## config.mk

```make
export PLATFORM = asap7
export DESIGN_NAME = wide_add_sequencer
export DESIGN_NICKNAME = d
export VERILOG_FILES = /design/src/rtl/wide_add_sequencer_pkg.sv /design/src/rtl/wide_add_sequencer_adder.sv /design/src/rtl/wide_add_sequencer.sv
export SDC_FILE = /design/constraint.sdc
export NUM_CORES = 1
export LEC_CHECK = 0
export BUFFER_PORTS_ARGS = -buffer_cell BUFx2_ASAP7_75t_R
export CAP_MARGIN = 0
export CORE_ASPECT_RATIO = 0.8
export CORE_MARGIN = 1
export CORE_UTILIZATION = 50
export CORNER = BC
export CTS_CLUSTER_DIAMETER = 40
export DETAILED_ROUTE_END_ITERATION = 12
export PLACE_DENSITY = 0.74
export SLEW_MARGIN = 20
export SYNTH_ARGS = -nofsm -noshare
export SYNTH_HDL_FRONTEND = slang
export SYNTH_HIERARCHICAL = 1
export SYNTH_MINIMUM_KEEP_SIZE = 0
export SYNTH_SLANG_ARGS = --single-unit
```

## constraint.sdc

```tcl
# times in ps, capacitances in fF
create_clock -name clk -period 830 [get_ports clk]
set_input_delay 0 -clock clk [delete_from_list [all_inputs] [get_ports clk]]
set_output_delay 0 -clock clk [all_outputs]
set_load 5 [all_outputs]
```

## src/rtl/wide_add_sequencer_pkg.sv

```systemverilog
// -----------------------------------------------------------------------------
// wide_add_pkg
// Shared types and constants for the wide_add_sequencer slice.
//   wa_state_t    : sequencer FSM state (IDLE / RUN / DONE)
//   WA_DEF_WIDTH  : default adder slice width in bits
//   WA_DEF_BEATS  : default number of slices per operand
//   wa_beat_w()   : width of the beat counter for a given slice count
// -----------------------------------------------------------------------------
package wide_add_pkg;

    typedef enum logic [1:0] {
        IDLE = 2'd0,
        RUN  = 2'd1,
        DONE = 2'd2
    } wa_state_t;

    localparam int WA_DEF_WIDTH = 16;
    localparam int WA_DEF_BEATS = 4;

    // A counter needs at least one bit even when $clog2 would return 0.
    function automatic int wa_beat_w(input int beats);
        return (beats > 1) ? $clog2(beats) : 1;
    endfunction

endpackage

```

## src/rtl/wide_add_sequencer_adder.sv

```systemverilog
// -----------------------------------------------------------------------------
// rippleCarryAdder
// Purely combinational ripple-carry adder of `width` bits.
//   A, B : addends
//   c_i  : carry into bit 0
//   S    : sum bits
//   c_o  : carry out of the top bit
// -----------------------------------------------------------------------------
module rippleCarryAdder #(
    parameter int width = 16
) (
    input  logic [width-1:0] A,
    input  logic [width-1:0] B,
    input  logic             c_i,
    output logic [width-1:0] S,
    output logic             c_o
);

    // w_carry[i] is the carry into bit i; w_carry[width] leaves the slice.
    logic [width:0] w_carry;

    assign w_carry[0] = c_i;

    for (genvar i = 0; i < width; i++) begin : g_bit
        assign S[i]         = A[i] ^ B[i] ^ w_carry[i];
        assign w_carry[i+1] = (A[i] & B[i]) | (w_carry[i] & (A[i] ^ B[i]));
    end

    assign c_o = w_carry[width];

endmodule

```

## src/rtl/wide_add_sequencer.sv

```systemverilog
// -----------------------------------------------------------------------------
// wide_add_sequencer
// Adds two WIDTH*BEATS-bit operands with a single WIDTH-bit ripple adder,
// one slice per cycle, least-significant slice first, carry kept in a register.
// Optional macro: WIDE_ADD_OVF_EN adds the signed-overflow output ovf_o.
// Ports:
//   clk, rst            : clock, synchronous active-high reset
//   in_valid / in_ready : operand handshake (A, B, c_i)
//   out_valid/out_ready : result handshake (S, c_o, ovf_o)
// Latency is BEATS+1 cycles; one operation in flight at a time.
// -----------------------------------------------------------------------------
module wide_add_sequencer
    import wide_add_pkg::*;
#(
    parameter int WIDTH = WA_DEF_WIDTH,
    parameter int BEATS = WA_DEF_BEATS
) (
    input  logic                   clk,
    input  logic                   rst,
    input  logic                   in_valid,
    output logic                   in_ready,
    input  logic [WIDTH*BEATS-1:0] A,
    input  logic [WIDTH*BEATS-1:0] B,
    input  logic                   c_i,
    output logic                   out_valid,
    input  logic                   out_ready,
    output logic [WIDTH*BEATS-1:0] S,
    output logic                   c_o
`ifdef WIDE_ADD_OVF_EN
    ,
    output logic                   ovf_o
`endif
);

    localparam int              OPW       = WIDTH * BEATS;
    localparam int              BW        = wa_beat_w(BEATS);
    localparam logic [BW-1:0]   LAST_BEAT = BW'(BEATS - 1);

    wa_state_t        r_state;
    wa_state_t        w_next_state;
    logic [OPW-1:0]   r_a;
    logic [OPW-1:0]   r_b;
    logic [OPW-1:0]   r_sum;
    logic             r_carry;
    logic [BW-1:0]    r_beat;
    logic             r_c_o;
    logic             r_in_ready;
    logic             r_out_valid;
`ifdef WIDE_ADD_OVF_EN
    logic             r_ovf;
`endif

    logic             w_accept;
    logic             w_run;
    logic             w_last;
    logic [WIDTH-1:0] w_slice_a;
    logic [WIDTH-1:0] w_slice_b;
    logic [WIDTH-1:0] w_slice_s;
    logic             w_slice_co;

    // State register.
    always_ff @(posedge clk) begin
        if (rst) begin
            r_state <= IDLE;
        end else begin
            r_state <= w_next_state;
        end
    end

    // Next-state logic.
    always_comb begin
        w_next_state = r_state;
        case (r_state)
            IDLE: begin
                if (w_accept) begin
                    w_next_state = RUN;
                end else begin
                    w_next_state = IDLE;
                end
            end
            RUN: begin
                if (r_beat == LAST_BEAT) begin
                    w_next_state = DONE;
                end else begin
                    w_next_state = RUN;
                end
            end
            DONE: begin
                if (out_ready) begin
                    w_next_state = IDLE;
                end else begin
                    w_next_state = DONE;
                end
            end
            default: begin
                w_next_state = IDLE;
            end
        endcase
    end

    // Per-state control strobes; acceptance also needs the registered ready,
    // which stays low for the first cycle after reset.
    always_comb begin
        w_accept = 1'b0;
        w_run    = 1'b0;
        w_last   = 1'b0;
        case (r_state)
            IDLE: begin
                w_accept = in_valid & r_in_ready;
            end
            RUN: begin
                w_run  = 1'b1;
                w_last = (r_beat == LAST_BEAT);
            end
            DONE: begin
                w_run = 1'b0;
            end
            default: begin
                w_run = 1'b0;
            end
        endcase
    end

    assign w_slice_a = r_a[r_beat*WIDTH +: WIDTH];
    assign w_slice_b = r_b[r_beat*WIDTH +: WIDTH];

    rippleCarryAdder #(
        .width (WIDTH)
    ) u_slice_add (
        .A   (w_slice_a),
        .B   (w_slice_b),
        .c_i (r_carry),
        .S   (w_slice_s),
        .c_o (w_slice_co)
    );

    // Operand capture, per-beat accumulation and registered handshake outputs.
    always_ff @(posedge clk) begin
        if (rst) begin
            r_a         <= '0;
            r_b         <= '0;
            r_sum       <= '0;
            r_carry     <= 1'b0;
            r_beat      <= '0;
            r_c_o       <= 1'b0;
            r_in_ready  <= 1'b0;
            r_out_valid <= 1'b0;
`ifdef WIDE_ADD_OVF_EN
            r_ovf       <= 1'b0;
`endif
        end else begin
            r_in_ready  <= (w_next_state == IDLE);
            r_out_valid <= (w_next_state == DONE);
            if (w_accept) begin
                r_a     <= A;
                r_b     <= B;
                r_carry <= c_i;
                r_beat  <= '0;
            end else if (w_run) begin
                r_sum[r_beat*WIDTH +: WIDTH] <= w_slice_s;
                r_carry                      <= w_slice_co;
                if (w_last) begin
                    // Counter parks on the last beat instead of wrapping.
                    r_c_o <= w_slice_co;
`ifdef WIDE_ADD_OVF_EN
                    r_ovf <= (r_a[OPW-1] == r_b[OPW-1]) &&
                             (w_slice_s[WIDTH-1] != r_a[OPW-1]);
`endif
                end else begin
                    r_beat <= r_beat + BW'(1);
                end
            end
        end
    end

    assign in_ready  = r_in_ready;
    assign out_valid = r_out_valid;
    assign S         = r_sum;
    assign c_o       = r_c_o;
`ifdef WIDE_ADD_OVF_EN
    assign ovf_o     = r_ovf;
`endif

endmodule

```

## asap7_excerpts/config.mk

```make
# From asap7/config.mk (excerpt)
# A value set with ?= is a default, which the design's own settings replace.
export DONT_USE_CELLS          = *x1p*_ASAP7* *xp*_ASAP7*
export DONT_USE_CELLS          += SDF* ICG*
export PLACE_DENSITY ?= 0.60
export MIN_ROUTING_LAYER       ?= M2
export MIN_CLK_ROUTING_LAYER   ?= M4
export MAX_ROUTING_LAYER       ?= M7
```

## asap7_excerpts/tech.lef

```lef
# From asap7/lef/asap7_tech_1x_201209.lef (excerpt)
LAYER M2
  TYPE ROUTING ;
  DIRECTION HORIZONTAL ;
  WIDTH 0.018 ;
  PITCH 0.045 0.036 ;
END M2
LAYER M3
  TYPE ROUTING ;
  DIRECTION VERTICAL ;
  PITCH 0.036 ;
  WIDTH 0.018 ;
END M3
LAYER M4
  TYPE ROUTING ;
  DIRECTION HORIZONTAL ;
  PITCH 0.048 ;
  WIDTH 0.024 ;
END M4
LAYER M5
  TYPE ROUTING ;
  DIRECTION VERTICAL ;
  PITCH 0.048 ;
  WIDTH 0.024 ;
END M5
LAYER M6
  TYPE ROUTING ;
  DIRECTION HORIZONTAL ;
  PITCH 0.064 ;
  WIDTH 0.032 ;
END M6
LAYER M7
  TYPE ROUTING ;
  DIRECTION VERTICAL ;
  PITCH 0.064 ;
  WIDTH 0.032 ;
  TYPE ROUTING ;
  DIRECTION VERTICAL ;
END M7
# From asap7/lef/asap7sc7p5t_28_R_1x_220121a.lef (excerpt)
SITE asap7sc7p5t
  CLASS CORE ;
  SIZE 0.054 BY 0.270 ;
END asap7sc7p5t
```

## asap7_excerpts/setRC.tcl

```tcl
# From asap7/setRC.tcl (excerpt)
# kohm/um and fF/um, for estimates until the routed wires are extracted.
set_layer_rc -layer M2 -resistance 4.62311E-02 -capacitance 1.84542E-01
set_layer_rc -layer M3 -resistance 3.63251E-02 -capacitance 1.53955E-01
set_layer_rc -layer M4 -resistance 2.03083E-02 -capacitance 1.89434E-01
set_layer_rc -layer M5 -resistance 1.93005E-02 -capacitance 1.71593E-01
set_layer_rc -layer M6 -resistance 1.18619E-02 -capacitance 1.76146E-01
set_layer_rc -layer M7 -resistance 1.25311E-02 -capacitance 1.47030E-01
set_wire_rc -signal -resistance 3.23151E-02 -capacitance 1.73323E-01
set_wire_rc -clock -resistance 5.13971E-02 -capacitance 1.44549E-01
```

## asap7_excerpts/cells.lib

```liberty
/* An excerpt, not the whole library; the values are those that the flow read. Cells: for some kinds
   of gate, the type with the most instances after synthesis. It also covers part of the worst setup
   path after layout. Some of that path's arcs have their delay table, in full. Of an arc's
   conditions, only those that set its delay on the path are kept. Units and nominal conditions, the
   same in each file, are given once. Everything else is left out. */
/* asap7/lib/NLDM/asap7sc7p5t_AO_RVT_FF_nldm_211120.lib.gz */
library (asap7sc7p5t_AO_RVT_FF_nldm_211120) {
  delay_model : table_lookup;
  capacitive_load_unit (1,ff);
  leakage_power_unit : "1pW";
  time_unit : "1ps";
  voltage_unit : "1V";
  nom_temperature : 0;
  nom_voltage : 0.77;
  operating_conditions (PVT_0P77V_0C) {
    process : 1;
    temperature : 0;
    voltage : 0.77;
  }
  lu_table_template (delay_template_7x7_x1) {
    variable_1 : input_net_transition;
    variable_2 : total_output_net_capacitance;
  }
  cell (AO21x1_ASAP7_75t_R) {
    area : 0.08748;
    pin (Y) {
      direction : output;
      function : "(A1 * A2) + (B)";
      max_capacitance : 46.08;
      timing () {
        related_pin : "B";
        timing_sense : positive_unate;
        timing_type : combinational;
        when : "(!A1 * A2)";
        cell_fall (delay_template_7x7_x1) {
          index_1 ("5, 10, 20, 40, 80, 160, 320");
          index_2 ("0.72, 1.44, 2.88, 5.76, 11.52, 23.04, 46.08");
          values ( \
            "14.9859, 17.1689, 20.9613, 27.8794, 41.2786, 67.9014, 121.083", \
            "16.1007, 18.2854, 22.0666, 28.9953, 42.4014, 69.0261, 122.209", \
            "18.1893, 20.3957, 24.1997, 31.1317, 44.5267, 71.1549, 124.335", \
            "21.4145, 23.7052, 27.5874, 34.5734, 48.0512, 74.688, 127.859", \
            "26.231, 28.6314, 32.6428, 39.769, 53.2913, 80.0352, 133.199", \
            "33.7709, 36.3984, 40.5847, 47.8101, 61.3779, 88.0961, 141.433", \
            "45.2899, 48.1824, 52.787, 60.49, 74.245, 101.124, 154.347" \
          );
        }
      }
    }
    pin (A1) {
      direction : input;
      capacitance : 0.620008;
    }
    pin (A2) {
      direction : input;
      capacitance : 0.634173;
    }
    pin (B) {
      direction : input;
      capacitance : 0.634463;
    }
  }
}
/* asap7/lib/NLDM/asap7sc7p5t_INVBUF_RVT_FF_nldm_220122.lib.gz */
library (asap7sc7p5t_INVBUF_RVT_FF_nldm_211120) {
  cell (INVx1_ASAP7_75t_R) {
    area : 0.04374;
    leakage_power () {
      value : 32.6162;
    }
    pin (Y) {
      direction : output;
      function : "!A";
      max_capacitance : 46.08;
    }
    pin (A) {
      direction : input;
      capacitance : 0.683716;
    }
  }
}
/* asap7/lib/NLDM/asap7sc7p5t_OA_RVT_FF_nldm_211120.lib.gz */
library (asap7sc7p5t_OA_RVT_FF_nldm_211120) {
  lu_table_template (delay_template_7x7_x1) {
    variable_1 : input_net_transition;
    variable_2 : total_output_net_capacitance;
  }
  cell (OA211x2_ASAP7_75t_R) {
    area : 0.11664;
    leakage_power () {
      value : 109.87;
    }
    pin (Y) {
      direction : output;
      function : "(A1 * B * C) + (A2 * B * C)";
      max_capacitance : 92.16;
      timing () {
        related_pin : "A2";
        timing_sense : positive_unate;
        timing_type : combinational;
        cell_fall (delay_template_7x7_x1) {
          index_1 ("5, 10, 20, 40, 80, 160, 320");
          index_2 ("1.44, 2.88, 5.76, 11.52, 23.04, 46.08, 92.16");
          values ( \
            "22.2619, 25.0591, 29.6048, 37.3094, 51.3001, 78.3218, 131.979", \
            "23.5575, 26.3436, 30.8953, 38.6125, 52.609, 79.6357, 133.335", \
            "26.6167, 29.4031, 33.9049, 41.622, 55.6125, 82.6471, 136.315", \
            "32.2548, 35.0184, 39.5436, 47.3294, 61.2242, 88.2751, 141.917", \
            "40.6716, 43.6046, 48.3554, 56.2732, 70.4795, 97.5142, 151.143", \
            "52.8442, 56.0481, 61.1071, 69.2472, 83.2346, 110.642, 164.012", \
            "70.808, 74.3536, 79.8881, 88.4913, 102.952, 129.892, 183.625" \
          );
        }
      }
    }
    pin (A1) {
      direction : input;
      capacitance : 0.541166;
    }
    pin (A2) {
      direction : input;
      capacitance : 0.570419;
    }
    pin (B) {
      direction : input;
      capacitance : 0.437017;
    }
    pin (C) {
      direction : input;
      capacitance : 0.447261;
    }
  }
}
/* asap7/lib/NLDM/asap7sc7p5t_SEQ_RVT_FF_nldm_220123.lib */
library (asap7sc7p5t_SEQ_RVT_FF_nldm_220123) {
  lu_table_template (delay_template_7x7) {
    variable_1 : input_net_transition;
    variable_2 : total_output_net_capacitance;
  }
  cell (DFFHQNx1_ASAP7_75t_R) {
    area : 0.2916;
    leakage_power () {
      value : 150.698;
    }
    pin (QN) {
      direction : output;
      function : "IQN";
      max_capacitance : 46.08;
    }
    pin (CLK) {
      direction : input;
      capacitance : 0.52201;
    }
    pin (D) {
      direction : input;
      capacitance : 0.62135;
    }
    ff (IQN,IQNN) {
      clocked_on : "CLK";
      next_state : "!D";
    }
  }
  cell (DFFHQNx3_ASAP7_75t_R) {
    area : 0.32076;
    pin (QN) {
      direction : output;
      function : "IQN";
      max_capacitance : 92.16;
      timing () {
        related_pin : "CLK";
        timing_sense : non_unate;
        timing_type : rising_edge;
        cell_fall (delay_template_7x7) {
          index_1 ("5, 10, 20, 40, 80, 160, 320");
          index_2 ("1.44, 2.88, 5.76, 11.52, 23.04, 46.08, 92.16");
          values ( \
            "45.9296, 49.1891, 54.5272, 62.8761, 75.4784, 96.2935, 133.719", \
            "47.4838, 50.7415, 56.0784, 64.429, 77.0307, 97.8487, 135.27", \
            "50.23, 53.4892, 58.8273, 67.1793, 79.7628, 100.596, 138.019", \
            "54.1743, 57.4321, 62.7642, 71.1176, 83.7123, 104.538, 141.963", \
            "59.3626, 62.6283, 67.9626, 76.3194, 88.9156, 109.748, 147.173", \
            "65.972, 69.2251, 74.5585, 82.9067, 95.5127, 116.288, 153.735", \
            "74.0759, 77.332, 82.6652, 91.0135, 103.606, 124.422, 161.846" \
          );
        }
      }
    }
    pin (CLK) {
      direction : input;
      capacitance : 0.522174;
    }
    pin (D) {
      direction : input;
      capacitance : 0.621641;
    }
    ff (IQN,IQNN) {
      clocked_on : "CLK";
      next_state : "!D";
    }
  }
}
```

# Cells and area after synthesis, for the excerpt's cell types
# synth_cell_usage
cell_type,n,total_area_um2
DFFHQNx1,199,58.028
OA211x2,194,22.628
INVx1,135,5.905
AO21x1,66,5.774
other types (15),474,42.967
all cells,1068,135.302

# Worst setup path after layout, arc by arc
# Loads are pin plus wire capacitance. Wire resistance can move a delay away from a plain table lookup.
# layout_path_start
path_kind,flip-flop to flip-flop
launch_clock_arrival_ps,68.5
# layout_path_arcs
cell_type,arc,edge_in_out,input_wire_delay_ps,input_transition_ps,fanout,output_load_fF,cell_delay_ps,t_out_ps
DFFHQNx3,CLK to QN,rise to fall,0.0,16.3,47,43.16,85.8,154.3
OA211x2,A2 to Y,fall to fall,18.8,117.9,1,0.88,45.2,218.3
AO21x1,B to Y,fall to fall,0.1,11.7,1,2.08,20.3,238.7
FAx1,A to CON,fall to rise,0.1,14.8,1,1.99,23.2,262.1
INVx3,A to Y,rise to fall,0.1,38.3,1,1.85,8.1,270.3
FAx1,CI to CON,fall to rise,0.1,10.7,1,2.19,22.9,293.4
INVx3,A to Y,rise to fall,0.3,40.0,1,1.78,8.1,301.8
FAx1,CI to CON,fall to rise,0.1,10.7,1,2.00,21.9,323.8
INVx3,A to Y,rise to fall,0.1,37.8,1,1.77,7.9,331.9
FAx1,CI to CON,fall to rise,0.1,10.3,1,2.06,22.2,354.2
INVx3,A to Y,rise to fall,0.2,38.5,1,1.69,7.9,362.2
FAx1,CI to CON,fall to rise,0.1,10.2,1,2.07,22.2,384.5
[13 not listed],--,--,--,--,--,--,--,--
FAx1,CI to CON,fall to rise,0.1,10.4,1,2.05,22.1,596.5
INVx3,A to Y,rise to fall,0.1,38.4,1,1.73,7.9,604.5
FAx1,CI to CON,fall to rise,0.2,10.4,1,2.02,22.0,626.6
INVx3,A to Y,rise to fall,0.1,38.1,1,1.83,8.0,634.8
FAx1,CI to CON,fall to rise,0.3,10.7,1,1.99,21.9,656.9
INVx3,A to Y,rise to fall,0.1,37.9,1,1.71,7.8,664.9
FAx1,CI to CON,fall to rise,0.1,10.2,1,2.12,22.4,687.4
INVx3,A to Y,rise to fall,0.2,39.3,1,1.70,7.9,695.6
FAx1,CI to SN,fall to fall,0.1,10.4,1,2.18,46.0,741.7
INVx3,A to Y,fall to rise,0.1,46.9,4,2.51,12.5,754.3
AND2x2,A to Y,rise to rise,0.1,15.2,1,0.63,15.1,769.6
OA21x2,A1 to Y,rise to rise,0.0,11.2,1,0.68,16.2,785.9
# layout_capture
t_arrival_ps,785.9
t_required_ps,887.3
path_slack_ps,101.3

==> summary.txt <==
vias in the first global route: 9,864
synthesized area: 135 um^2
clock buffer depth: 2
Worst-Margin Slew: 317 ps
GR peak layer: M2
CTS tree: built
Leakage: 127 nW
first-pass GRT wire length: 4.84 mm
unrepaired setup endpoints after global routing: no
WP data required: 887 ps
cells on worst reg2reg path: 36
M4 usage: 3.42%
routed wl M4: 387 um
hpwl dp: 2.12 mm
Layout area overhead: 38.5%
CTS Buf Count: 17
sw power: 0.264 mW
R2R Path Start: r_beat[0]$_SDFFE_PP0P_
Sequential Power Share: 44.4%
Die Y: 16.7 um
startpoint type of the worst setup path: flop
M2 Resource Use GR: 27.6%
FF-to-FF setup slack: 101 ps
synth top area cells: DFFHQNx1, OA211x2, NAND2x1
buffers added on ports: 199
clock share of power: 33.7%
Hold Path Class: primary input to flop
design area: 187 um^2
final routed DRC violation total: 0
cell-internal power: 0.658 mW
syn nets: 1,217
WL M2: 1.36 mm
Top Ports: 200
outcome: finished, final reports clean
CP peak stage delay: 86 ps
top cell type's share of synthesized area: 42.9%
CP max stage cell: DFFHQNx3
clock sinks: 199
Clock Pin Slew Worst Setup and Hold Paths: 16 ps
Seq. cell area: 58.1 um^2
crit path kind: flop to flop
Core Box Area: 268 um^2
DR iter-0 viols: 368
DR vias/cell: 6.58
Die Span X: 20.4 um
Post-Route WL: 3.61 mm
signal arrival time at the worst endpoint: 786 ps
max-capacitance violation count: 0
via count: 11,800
M3 Track Usage GR: 20.3%
Final Hold Violating Endpoints: 0
gpl congestion: 0.576
cts hold-fix bufs: 268
fin crit period: 729 ps
final setup skew: 8.43 ps
filler cell count: 1,172
WHS Endpoint: r_state[1]$_SDFF_PP0_
fin crit share: 87.8%
Placed Area: 147 um^2
most common cell after layout, fill and taps aside: BUFx2
worst relative slew slack: 1.03%
post-DR wirelength/cell: 2.00 um
max frequency: 1.37 GHz
largest net degree at the start of global routing: 121
Overflow after GRT: 0
Root Buffer: BUFx4
die area: 341 um^2
switch share: 28.6%
hold path start: rst
commonest cells after routing, fill and taps aside: BUFx2, DFFHQNx1, OA211x2
CTS H-tree lvls: 4
post-synthesis instance total: 1,068
syn avg cell area: 0.127 um^2
antenna-violating nets left: 0
final net count: 1,829
ratio of cells with drive above 1 in the final layout: 63.3%
Gates resized, CTS repair: 0
Main synth FF type: DFFHQNx1
sequential share of the synthesized area: 42.9%
# diodes: 0
Yosys cell types: 19
initial core utilization: 50.5%
#FFs+latches synth: 199
combinational fraction of design power: 21.8%
final setup TNS: 0 ps
# rows: 54
post-CTS setup repair buffer count: 0
first drt pass iteration count: 4
clock latency on the worst-skew pair: 68 ps
Tot Pwr: 0.922 mW
WL M3: 1.76 mm
yosys warns: 33
reg-to-reg critical path endpoint: S[15]$_SDFFE_PP0P_
Power Density: 4920 nW/um^2
Final setup viols: 0
VDD IR-drop max: 1.79 mV
Pins Over Slew Limit: 0
multi-input logic area: 62.0 um^2
crit path max fanout: 47
Async SR Flop Fraction: 0%
GRT Overall Usage: 11.0%
endpoint type of the worst setup path: flop
hold path depth: 7
leading area contributor after synthesis: DFFHQNx1
-- stage by stage --
stage | utilization [%] | std cells | setup slack [ps] | hold WS (ps)
6_report | 70.0 | 1801 | 101 | 2.19
5_1_grt | 70.0 | 1801 | 77.6 | 0.726
4_1_cts | 64.4 | 1596 | 101 | -33.1
3_5_place_dp | 54.8 | 1296 | 101 | 12.0
3_3_place_gp | 54.8 | 1296 | 109 | 11.4
2_1_floorplan | - | 1068 | 137 | -5.27
-- worst max path at each step --
stage | startpoint | to | slack [ps] | depth (start not counted)
2_1_floorplan | r_beat[0]$_SDFFE_PP0P_ | S[15]$_SDFFE_PP0P_ | 137 | 40
3_3_place_gp | r_beat[0]$_SDFFE_PP0P_ | S[15]$_SDFFE_PP0P_ | 109 | 33
3_5_place_dp | r_beat[0]$_SDFFE_PP0P_ | S[15]$_SDFFE_PP0P_ | 101 | 33
4_1_cts | r_beat[0]$_SDFFE_PP0P_ | S[15]$_SDFFE_PP0P_ | 101 | 33
5_1_grt | r_beat[0]$_SDFFE_PP0P_ | S[47]$_SDFFE_PP0P_ | 78 | 36
6_report | r_beat[0]$_SDFFE_PP0P_ | S[15]$_SDFFE_PP0P_ | 101 | 36
-- layer usage --
metal,up-vias,share of wire [%]
M4,108,11
M5,0,2.9
M6,0,0
M7,-,0
M3,827,49
M1,4661,-
M2,6251,38
-- flip-flops by register name, indices dropped and copies added, names as in the netlist --
signal	cells
S	64
in_ready	1
r_a	64
c_o	1
r_carry	1
r_b	64
r_state	2
r_beat	2
-- power by group through the flow --
stage	Combinational [mW]	Sequential [mW]	Clock, mW
floorplan	0.119	0.417	0
global placement	0.144	0.422	0
detailed placement	0.144	0.421	0
CTS	0.174	0.410	0.310
global route	0.208	0.410	0.319
finish	0.201	0.410	0.311
-- final cells by class --
class,instances,share of cell area [%]
Clock buffer,20,2.19
Clock inverter,12,1.11
Inverter,168,4.45
Multi-Input combinational cell,615,33.1
Sequential cell,199,31.0
Tap cell,108,1.68
Timing Repair Buffer,679,26.5
-- kinds of logic (layout without fill, tap and decap cells) --
family	after synthesis	in the layout	synth area share [%]
AND/OR/NAND/NOR	304	304	19.7
adder cells (fa/ha/maj)	16	16	2.41
buffers and inverters	254	879	11.3
flip-flops	199	199	42.9
AO/OA/AOI/OAI	295	295	23.6
-- critical path: cells and delay by family (launching register included) --
family,cells,cell delay (ps)
adder cells (fa/ha/maj),16,379
buffers and inverters,16,132
AO/OA/AOI/OAI,3,82
flip-flops,1,86
AND/OR/NAND/NOR,1,15
-- cell usage after synthesis (all sizes together) (3+ instances only) --
master  instances
AND3            4
OA211         194
AND2           33
OA21           34
AO21           66
AND4            3
DFFHQN        199
OR4             3
INV           168
BUF            86
OR2            64
FA             16
NAND2         131
NOR2           65
No activity file was read; power rests on OpenSTA's default activity.
